**src/rtl/div_pkg.sv**
```systemverilog
// Shared types for the sequential restoring divider: FSM state encoding and
// counter-width helpers.
package div_pkg;

    typedef enum logic [1:0] {
        IDLE  = 2'd0,
        CALC  = 2'd1,
        DONE  = 2'd2,
        FIXUP = 2'd3
    } div_state_e;

    localparam int DIV_WIDTH = 8;
    localparam int DIV_CNT_W = $clog2(DIV_WIDTH);

    // Bit count needed to hold WIDTH-1 (the iteration counter start value).
    function automatic int cnt_width(input int w);
        return (w < 2) ? 1 : $clog2(w);
    endfunction

endpackage

```
**src/rtl/div_iter_step.sv**
```systemverilog
// One restoring-division iteration: shift in a dividend bit, then subtract
// the divisor when it fits.
module div_iter_step #(
    parameter int WIDTH = 8
) (
    input  logic [WIDTH:0]   rem_in,
    input  logic             bit_in,
    input  logic [WIDTH-1:0] divisor,
    output logic [WIDTH:0]   rem_out,
    output logic             q_bit
);

    logic [WIDTH:0] shifted;
    logic [WIDTH:0] dvs_ext;

    always_comb begin
        shifted = {rem_in[WIDTH-1:0], bit_in};
        dvs_ext = {1'b0, divisor};
        q_bit   = (shifted >= dvs_ext);
        rem_out = q_bit ? (shifted - dvs_ext) : shifted;
    end

endmodule

```
**src/rtl/div_seq_nbit.sv**
```systemverilog
// Sequential restoring divider, one quotient bit per clock, valid/ready on
// both sides. Define DIV_SIGNED_EN for two's-complement operands (adds FIXUP).
module div_seq_nbit
    import div_pkg::*;
#(
    parameter int WIDTH = 8
) (
    input  logic             clk,
    input  logic             rst,
    input  logic             in_valid,
    output logic             in_ready,
    input  logic [WIDTH-1:0] dividend,
    input  logic [WIDTH-1:0] divisor,
    output logic             out_valid,
    input  logic             out_ready,
    output logic [WIDTH-1:0] quotient,
    output logic [WIDTH-1:0] remainder,
    output logic             div_zero,
    output logic             busy
);

    localparam int CNT_W = cnt_width(WIDTH);

    div_state_e       state_q, state_d;
    logic [WIDTH:0]   rem_q, rem_d, step_rem;
    logic [WIDTH-1:0] acc_q, acc_d;
    logic [WIDTH-1:0] dvs_q, dvs_d;
    logic [WIDTH-1:0] quot_q, quot_d;
    logic [WIDTH-1:0] rmd_q, rmd_d;
    logic [CNT_W-1:0] cnt_q, cnt_d;
    logic             zero_q, zero_d;
    logic             dz_q, dz_d;
    logic             step_q;
`ifdef DIV_SIGNED_EN
    logic             negq_q, negq_d;
    logic             negr_q, negr_d;
`endif

    // acc_q shifts dividend bits out of its MSB while quotient bits enter at the LSB.
    div_iter_step #(.WIDTH(WIDTH)) u_step (
        .rem_in  (rem_q),
        .bit_in  (acc_q[WIDTH-1]),
        .divisor (dvs_q),
        .rem_out (step_rem),
        .q_bit   (step_q)
    );

    always_comb begin
        state_d = state_q;
        rem_d   = rem_q;
        acc_d   = acc_q;
        dvs_d   = dvs_q;
        quot_d  = quot_q;
        rmd_d   = rmd_q;
        cnt_d   = cnt_q;
        zero_d  = zero_q;
        dz_d    = dz_q;
`ifdef DIV_SIGNED_EN
        negq_d  = negq_q;
        negr_d  = negr_q;
`endif
        case (state_q)
            IDLE: begin
                if (in_valid) begin
`ifdef DIV_SIGNED_EN
                    acc_d  = dividend[WIDTH-1] ? (~dividend + 1'b1) : dividend;
                    dvs_d  = divisor[WIDTH-1]  ? (~divisor + 1'b1)  : divisor;
                    negq_d = dividend[WIDTH-1] ^ divisor[WIDTH-1];
                    negr_d = dividend[WIDTH-1];
`else
                    acc_d  = dividend;
                    dvs_d  = divisor;
`endif
                    rem_d   = '0;
                    cnt_d   = CNT_W'(WIDTH - 1);
                    zero_d  = (divisor == '0);
                    state_d = CALC;
                end
            end
            CALC: begin
                // A zero divisor spends one cycle here so its result lands after edge 1.
                if (zero_q) begin
                    quot_d  = '0;
                    rmd_d   = '0;
                    dz_d    = 1'b1;
                    state_d = DONE;
                end else begin
                    rem_d = step_rem;
                    acc_d = {acc_q[WIDTH-2:0], step_q};
                    if (cnt_q == '0) begin
                        dz_d = 1'b0;
`ifdef DIV_SIGNED_EN
                        state_d = FIXUP;
`else
                        quot_d  = {acc_q[WIDTH-2:0], step_q};
                        rmd_d   = step_rem[WIDTH-1:0];
                        state_d = DONE;
`endif
                    end else begin
                        cnt_d = cnt_q - CNT_W'(1);
                    end
                end
            end
`ifdef DIV_SIGNED_EN
            FIXUP: begin
                // MIN/-1 wraps naturally: magnitude MIN with no negation.
                quot_d  = negq_q ? (~acc_q + 1'b1) : acc_q;
                rmd_d   = negr_q ? (~rem_q[WIDTH-1:0] + 1'b1) : rem_q[WIDTH-1:0];
                state_d = DONE;
            end
`endif
            DONE: begin
                if (out_ready) state_d = IDLE;
            end
            default: state_d = IDLE;
        endcase
    end

    always_ff @(posedge clk or posedge rst) begin
        if (rst) begin
            state_q <= IDLE;
            rem_q   <= '0;
            acc_q   <= '0;
            dvs_q   <= '0;
            quot_q  <= '0;
            rmd_q   <= '0;
            cnt_q   <= '0;
            zero_q  <= 1'b0;
            dz_q    <= 1'b0;
`ifdef DIV_SIGNED_EN
            negq_q  <= 1'b0;
            negr_q  <= 1'b0;
`endif
        end else begin
            state_q <= state_d;
            rem_q   <= rem_d;
            acc_q   <= acc_d;
            dvs_q   <= dvs_d;
            quot_q  <= quot_d;
            rmd_q   <= rmd_d;
            cnt_q   <= cnt_d;
            zero_q  <= zero_d;
            dz_q    <= dz_d;
`ifdef DIV_SIGNED_EN
            negq_q  <= negq_d;
            negr_q  <= negr_d;
`endif
        end
    end

    assign in_ready  = (state_q == IDLE);
    assign out_valid = (state_q == DONE);
    assign busy      = (state_q != IDLE);
    assign quotient  = quot_q;
    assign remainder = rmd_q;
    assign div_zero  = dz_q;

endmodule

```
**config.mk**
```make
export PLATFORM = ihp-sg13g2
export DESIGN_NAME = div_seq_nbit
export DESIGN_NICKNAME = d
export VERILOG_FILES = /design/src/rtl/div_pkg.sv /design/src/rtl/div_iter_step.sv /design/src/rtl/div_seq_nbit.sv
export SDC_FILE = /design/constraint.sdc
export NUM_CORES = 1
export LEC_CHECK = 0
export ABC_CLOCK_PERIOD_IN_PS = 2100
export BUFFER_PORTS_ARGS = -buffer_cell sg13g2_buf_1
export CORE_MARGIN = 20
export CORE_UTILIZATION = 45
export CTS_BUF_LIST = sg13g2_buf_16
export CTS_CLUSTER_SIZE = 8
export DETAILED_ROUTE_END_ITERATION = 7
export GPL_ROUTABILITY_DRIVEN = 0
export MAX_ROUTING_LAYER = Metal4
export PLACE_DENSITY_LB_ADDON = 0.3
export SYNTH_ARGS = -nofsm -noshare
export SYNTH_HDL_FRONTEND = slang
export SYNTH_HIERARCHICAL = 1
export SYNTH_SLANG_ARGS = --single-unit
```
**constraint.sdc**
```tcl
create_clock -name clk -period 2.1 [get_ports clk]
set_input_delay 0 -clock clk [delete_from_list [all_inputs] [get_ports clk]]
set_output_delay 0 -clock clk [all_outputs]
set_load 0.02 [all_outputs]
```
Word level (Yosys, flattened, before mapping)
Index checks and enable logic that the tools add are counted.
- bitwise operators: 0
- $mul: 0
- div/mod/pow operators: 0
- order comparisons: 1
- $add $sub $neg: 2
- equality and inequality tests: 7
- multiplexer cells: 22
- shifts and indexed selects: 0
- reduce and logical (&&, ||, !) cells: 11
- operators with widths (operator ; number):
    two-way mux 8 bit ; 9
    case mux 8 bit (2 select lines) ; 2
    >= comparator 9 x 8 -> 1 bit ; 1
    two-way mux 3 bit ; 3
    logical NOT 8 bit ; 1
    two-way mux 2 bit ; 4
    subtractor 8 bit ; 1
    != test 2 bit, second input constant ; 3
    case mux 2 bit (3 select lines) ; 1
    case mux 3 bit (2 select lines) ; 1
    AND reduction 3 bit ; 2
    nonzero test 2 bit ; 3
    AND reduction 2 bit ; 2
    AND reduction 4 bit ; 1
    logical NOT 3 bit ; 1
    != test 3 bit, second input constant ; 1
    subtractor 3 x 1 -> 3 bit, second input constant ; 1
    == test 2 x 1 -> 1 bit, second input constant ; 1
    == test 2 bit, second input constant ; 1
    logical NOT 2 bit ; 1
    two-way mux 1 bit ; 2
    != test 2 x 1 -> 1 bit, second input constant ; 1
- register bits after elaboration: 47
- output and inout bits: 20
- latch bits: 0
- memory bits (writable): 0
- input bits: 20
- bits in read-only memories: 0
- memories kept: 0

Logic depth before layout (Yosys ltp)
- depth in word-level cells: 4
- mapped depth: 9

Hierarchy
The synthesis kept the hierarchy.
- modules (own cells, without submodules) (module ; sequential area each (sq um) ; instances ; area an instance (sq um) ; cells an instance):
    div_seq_nbit ; 2351.5 ; 1 ; 3931.7 ; 178
    div_iter_step ; 0.0 ; 1 ; 861.8 ; 88

Least setup slack after synthesis
OpenSTA, ideal clock, no wires.
- kind: register -> register
- start: register acc_q[7]
- end: register rmd_q[4] (netlist: remainder[4])
- required time: 1.983 ns
- slack: 0.618 ns
- library setup time: 0.117 ns
- cell stages (with the launch flop): 10
- arrival: 1.365 ns
- path through: dfrbpq_1 nand2b_2 o21ai_1 o21ai_1 a221oi_1 or3_1 xnor2_1 nand2b_1 nor3_1 a21o_1
- longest elaborated chain between the ends: 4
- elaborated cells between the ends (all ways): 5
- ends and longest elaborated chain (element ; RTL line ; RTL):
    from (decl) ; div_seq_nbit.sv:26 ; logic [WIDTH-1:0] acc_q, acc_d;
    from (signal assigned) ; div_seq_nbit.sv:123 ; acc_q <= '0;
    from (signal assigned) ; div_seq_nbit.sv:137 ; acc_q <= acc_d;
    subtractor 8 bit / >= comparator 9 x 8 -> 1 bit (equally long branches) ; div_iter_step.sv:20, div_iter_step.sv:19 ;
    two-way mux 8 bit (*) ; div_iter_step.sv:20 ; rem_out = q_bit ? (shifted - dvs_ext) : shifted;
    named net step_rem[4] ; div_seq_nbit.sv:25 ; logic [WIDTH:0] rem_q, rem_d, step_rem;
    two-way mux 8 bit (*) ; div_seq_nbit.sv:90 ; if (cnt_q == '0) begin
    two-way mux 8 bit (*) ; div_seq_nbit.sv:82 ; if (zero_q) begin
    to (signal assigned) ; div_seq_nbit.sv:140 ; rmd_q <= rmd_d;
    to (decl) ; div_seq_nbit.sv:29 ; logic [WIDTH-1:0] rmd_q, rmd_d;
The timed path passes the listed nets; every way through them passes the cells marked *. The select of a mux whose other input is x is not followed.
A chain may end at the register's enable or synchronous reset.

Worst setup path after layout
Same ends and word-level chain as after synthesis.

==> impl_metrics.toml <==
[drt]
drc = 0
drt_iter0_drc = 142
detail-route-antenna-nets = 0
dr.pass1.iters = 4
num_vias = 1954
wl_um = 8170
viasPerCell = 6.13
routedWlPerCell_um = 25.6

[global_routing]
grt_max_degree = 9
use_metal4_pct = 0
busiest_layer = "Metal2"
grt_antenna_before_repair = 0
grt_pass1_wl_um = 13600
gr-usage-metal2_pct = 15.4
track_usage_pct = 8.31
grt_pass1_vias = 2166
gr-usage-metal3_pct = 9.20
overflow = 0

[floorplan]
core_area_sq_um = 10000
die_area_sq_um = 20200
dieWidth_um = 142
num_tap_cells = 0
fp.dieH_um = 142
io_pins = 40
rows = 26
start_util_pct = 46.9

[clock_network]
clk_latency_ns = 0.16
cts_tree = "done"
clock_path_buffers = 2
cts.reportedPaths.clkPinSlew_ns = 0.02
cts_htree_levels = 3
cts_buffers = 9
hold_buffers = 0
root_buffer = "buf_16"
clock-sinks = 47
cts_resized = 0
postCtsSetupRepairBufs = 0

[critical_path]
crit_required_ns = 2.15
startpoint_type = "register"
cpLargestDelayFamily = "compound AO/OA/AOI/OAI gates"
cp-end-kind = "register"
cp_slowest_stage_delay_ns = 0.42
worstPathArrival_ns = 1.81
crit_top_cell = "o21ai_1"
worst-path-buf-inv = 0
worstPathCellList = "nand2b_2 > o21ai_1 > o21ai_1 > a221oi_1 > or3_1 > xnor2_1 > nand2b_1 > nor3_1 > a21o_1"
crit_slowest_cell = "a221oi_1"
critical_path_class = "register to register"
path_max_fanout = 7

[placement]
hpwlAfterDp_um = 6510
post_dp_cell_area_sq_um = 5000
port_buffers = 39
dpl_worst_slack_ns = 0.360

[layout]
design_area_sq_um = 5410
final_nets = 340
area_growth_pct = 15.3
insertedDiodeCount = 0
drive_gt1_share_pct = 4.70

[sta]
clock.fmax_mhz = 567
setup_ws_ns = 0.335
slew_headroom_pct = 80.9
tns_ns = 0
fin_hold_ws_ns = 0.0277
min_period_ns = 1.76
drv_fanout = 0
finalHoldViolCount = 0
setup_viol = 0
finalCritPeriodShare_pct = 84.0
fin_skew_ns = 0.00304
worst_pin_slew_ns = 0.479
rsz0062_at_grt = "false"
slew_violations = 0

[yosys]
syn_avg_cell_area_sq_um = 18.1
syn-num-nets = 280
synthCells = 260
yosysWarnings = 4
synth_area_sq_um = 4690

[power]
p_leak_nw = 318
p_per_area_nw_per_um2 = 849
peakVddDrop_mv = 9.53

[outcome]
status = "finished, final reports clean"

[hold_path]
hold_path_class = "primary input to register"

[flow_run]
cap_viol_max_count = 0
placed cells by master, fill, tap and decap left out:
cell type	n
or3_1	3
nand2b_1	17
nor3_2	1
mux2_1	27
xnor2_1	6
and3_1	1
nand3_1	6
or2_1	2
nor3_1	12
a21oi_1	7
o21ai_1	12
nand2_1	9
nor2_2	1
buf_2	2
nor2_1	18
buf_16	9
xor2_1	5
buf_1	59
a22oi_1	5
a21o_1	27
nand2b_2	1
a221oi_1	5
nor2b_2	1
and4_1	8
dfrbpq_1	47
nor4_1	3
nor2b_1	7
inv_1	15
or4_1	1
and2_1	2
worst reg2reg max path: cells and delay by family, from the launching register on:
kind,cells,stage delay (ns)
AO/OA/AOI/OAI,4,0.82
flip-flops,1,0.18
XOR/XNOR,1,0.09
AND/OR/NAND/NOR,4,0.55
final timing paths:
check,from,endpoint,slack (ns),depth (start not counted)
max reg2reg,acc_q[7],remainder[4],0.34,9
min reg2reg,quotient[5],quotient[5],0.30,1
min,out_ready,state_q[1],0.03,3
max,acc_q[7],remainder[4],0.34,9
min in group asynchronous,rst,cnt_q[2],0.21,2
max in group asynchronous,rst,remainder[6],1.35,5
layer usage:
metal	vias up	routed length, um
Metal2	852	4450
Metal5	-	0
Metal4	0	183
Metal1	1074	-
Metal3	28	3540
flip-flops by register name, summed over array words and instances, names as in the netlist:
signal / count
acc_q: 8
cnt_q: 3
div_zero: 1
dvs_q: 8
quotient: 8
rem_q: 8
remainder: 8
state_q: 2
zero_q: 1
layout make-up:
class,instances,area (sq um)
clock buffer,9,408
clock inverter,1,5.44
multi-input combinational,187,2170
inverter,14,76.2
fill,559,4590
timing repair buffer,61,446
sequential,47,2300
report_power, final:
part           switching [mW]  internal [mW]  total (mW)
combinational           0.875          0.829        1.70
clock                   0.267          0.623       0.891
sequential              0.215           1.79        2.00
per-stage QoR:
stage,util [%],instances,power [mW]
floorplan,-,260,3.36
global route,54.1,319,4.89
detailed placement,50.0,309,3.73
CTS,54.1,319,4.64
global placement,50.0,309,3.68
finish,54.1,319,4.60
Power figures use the tool's default switching activity.
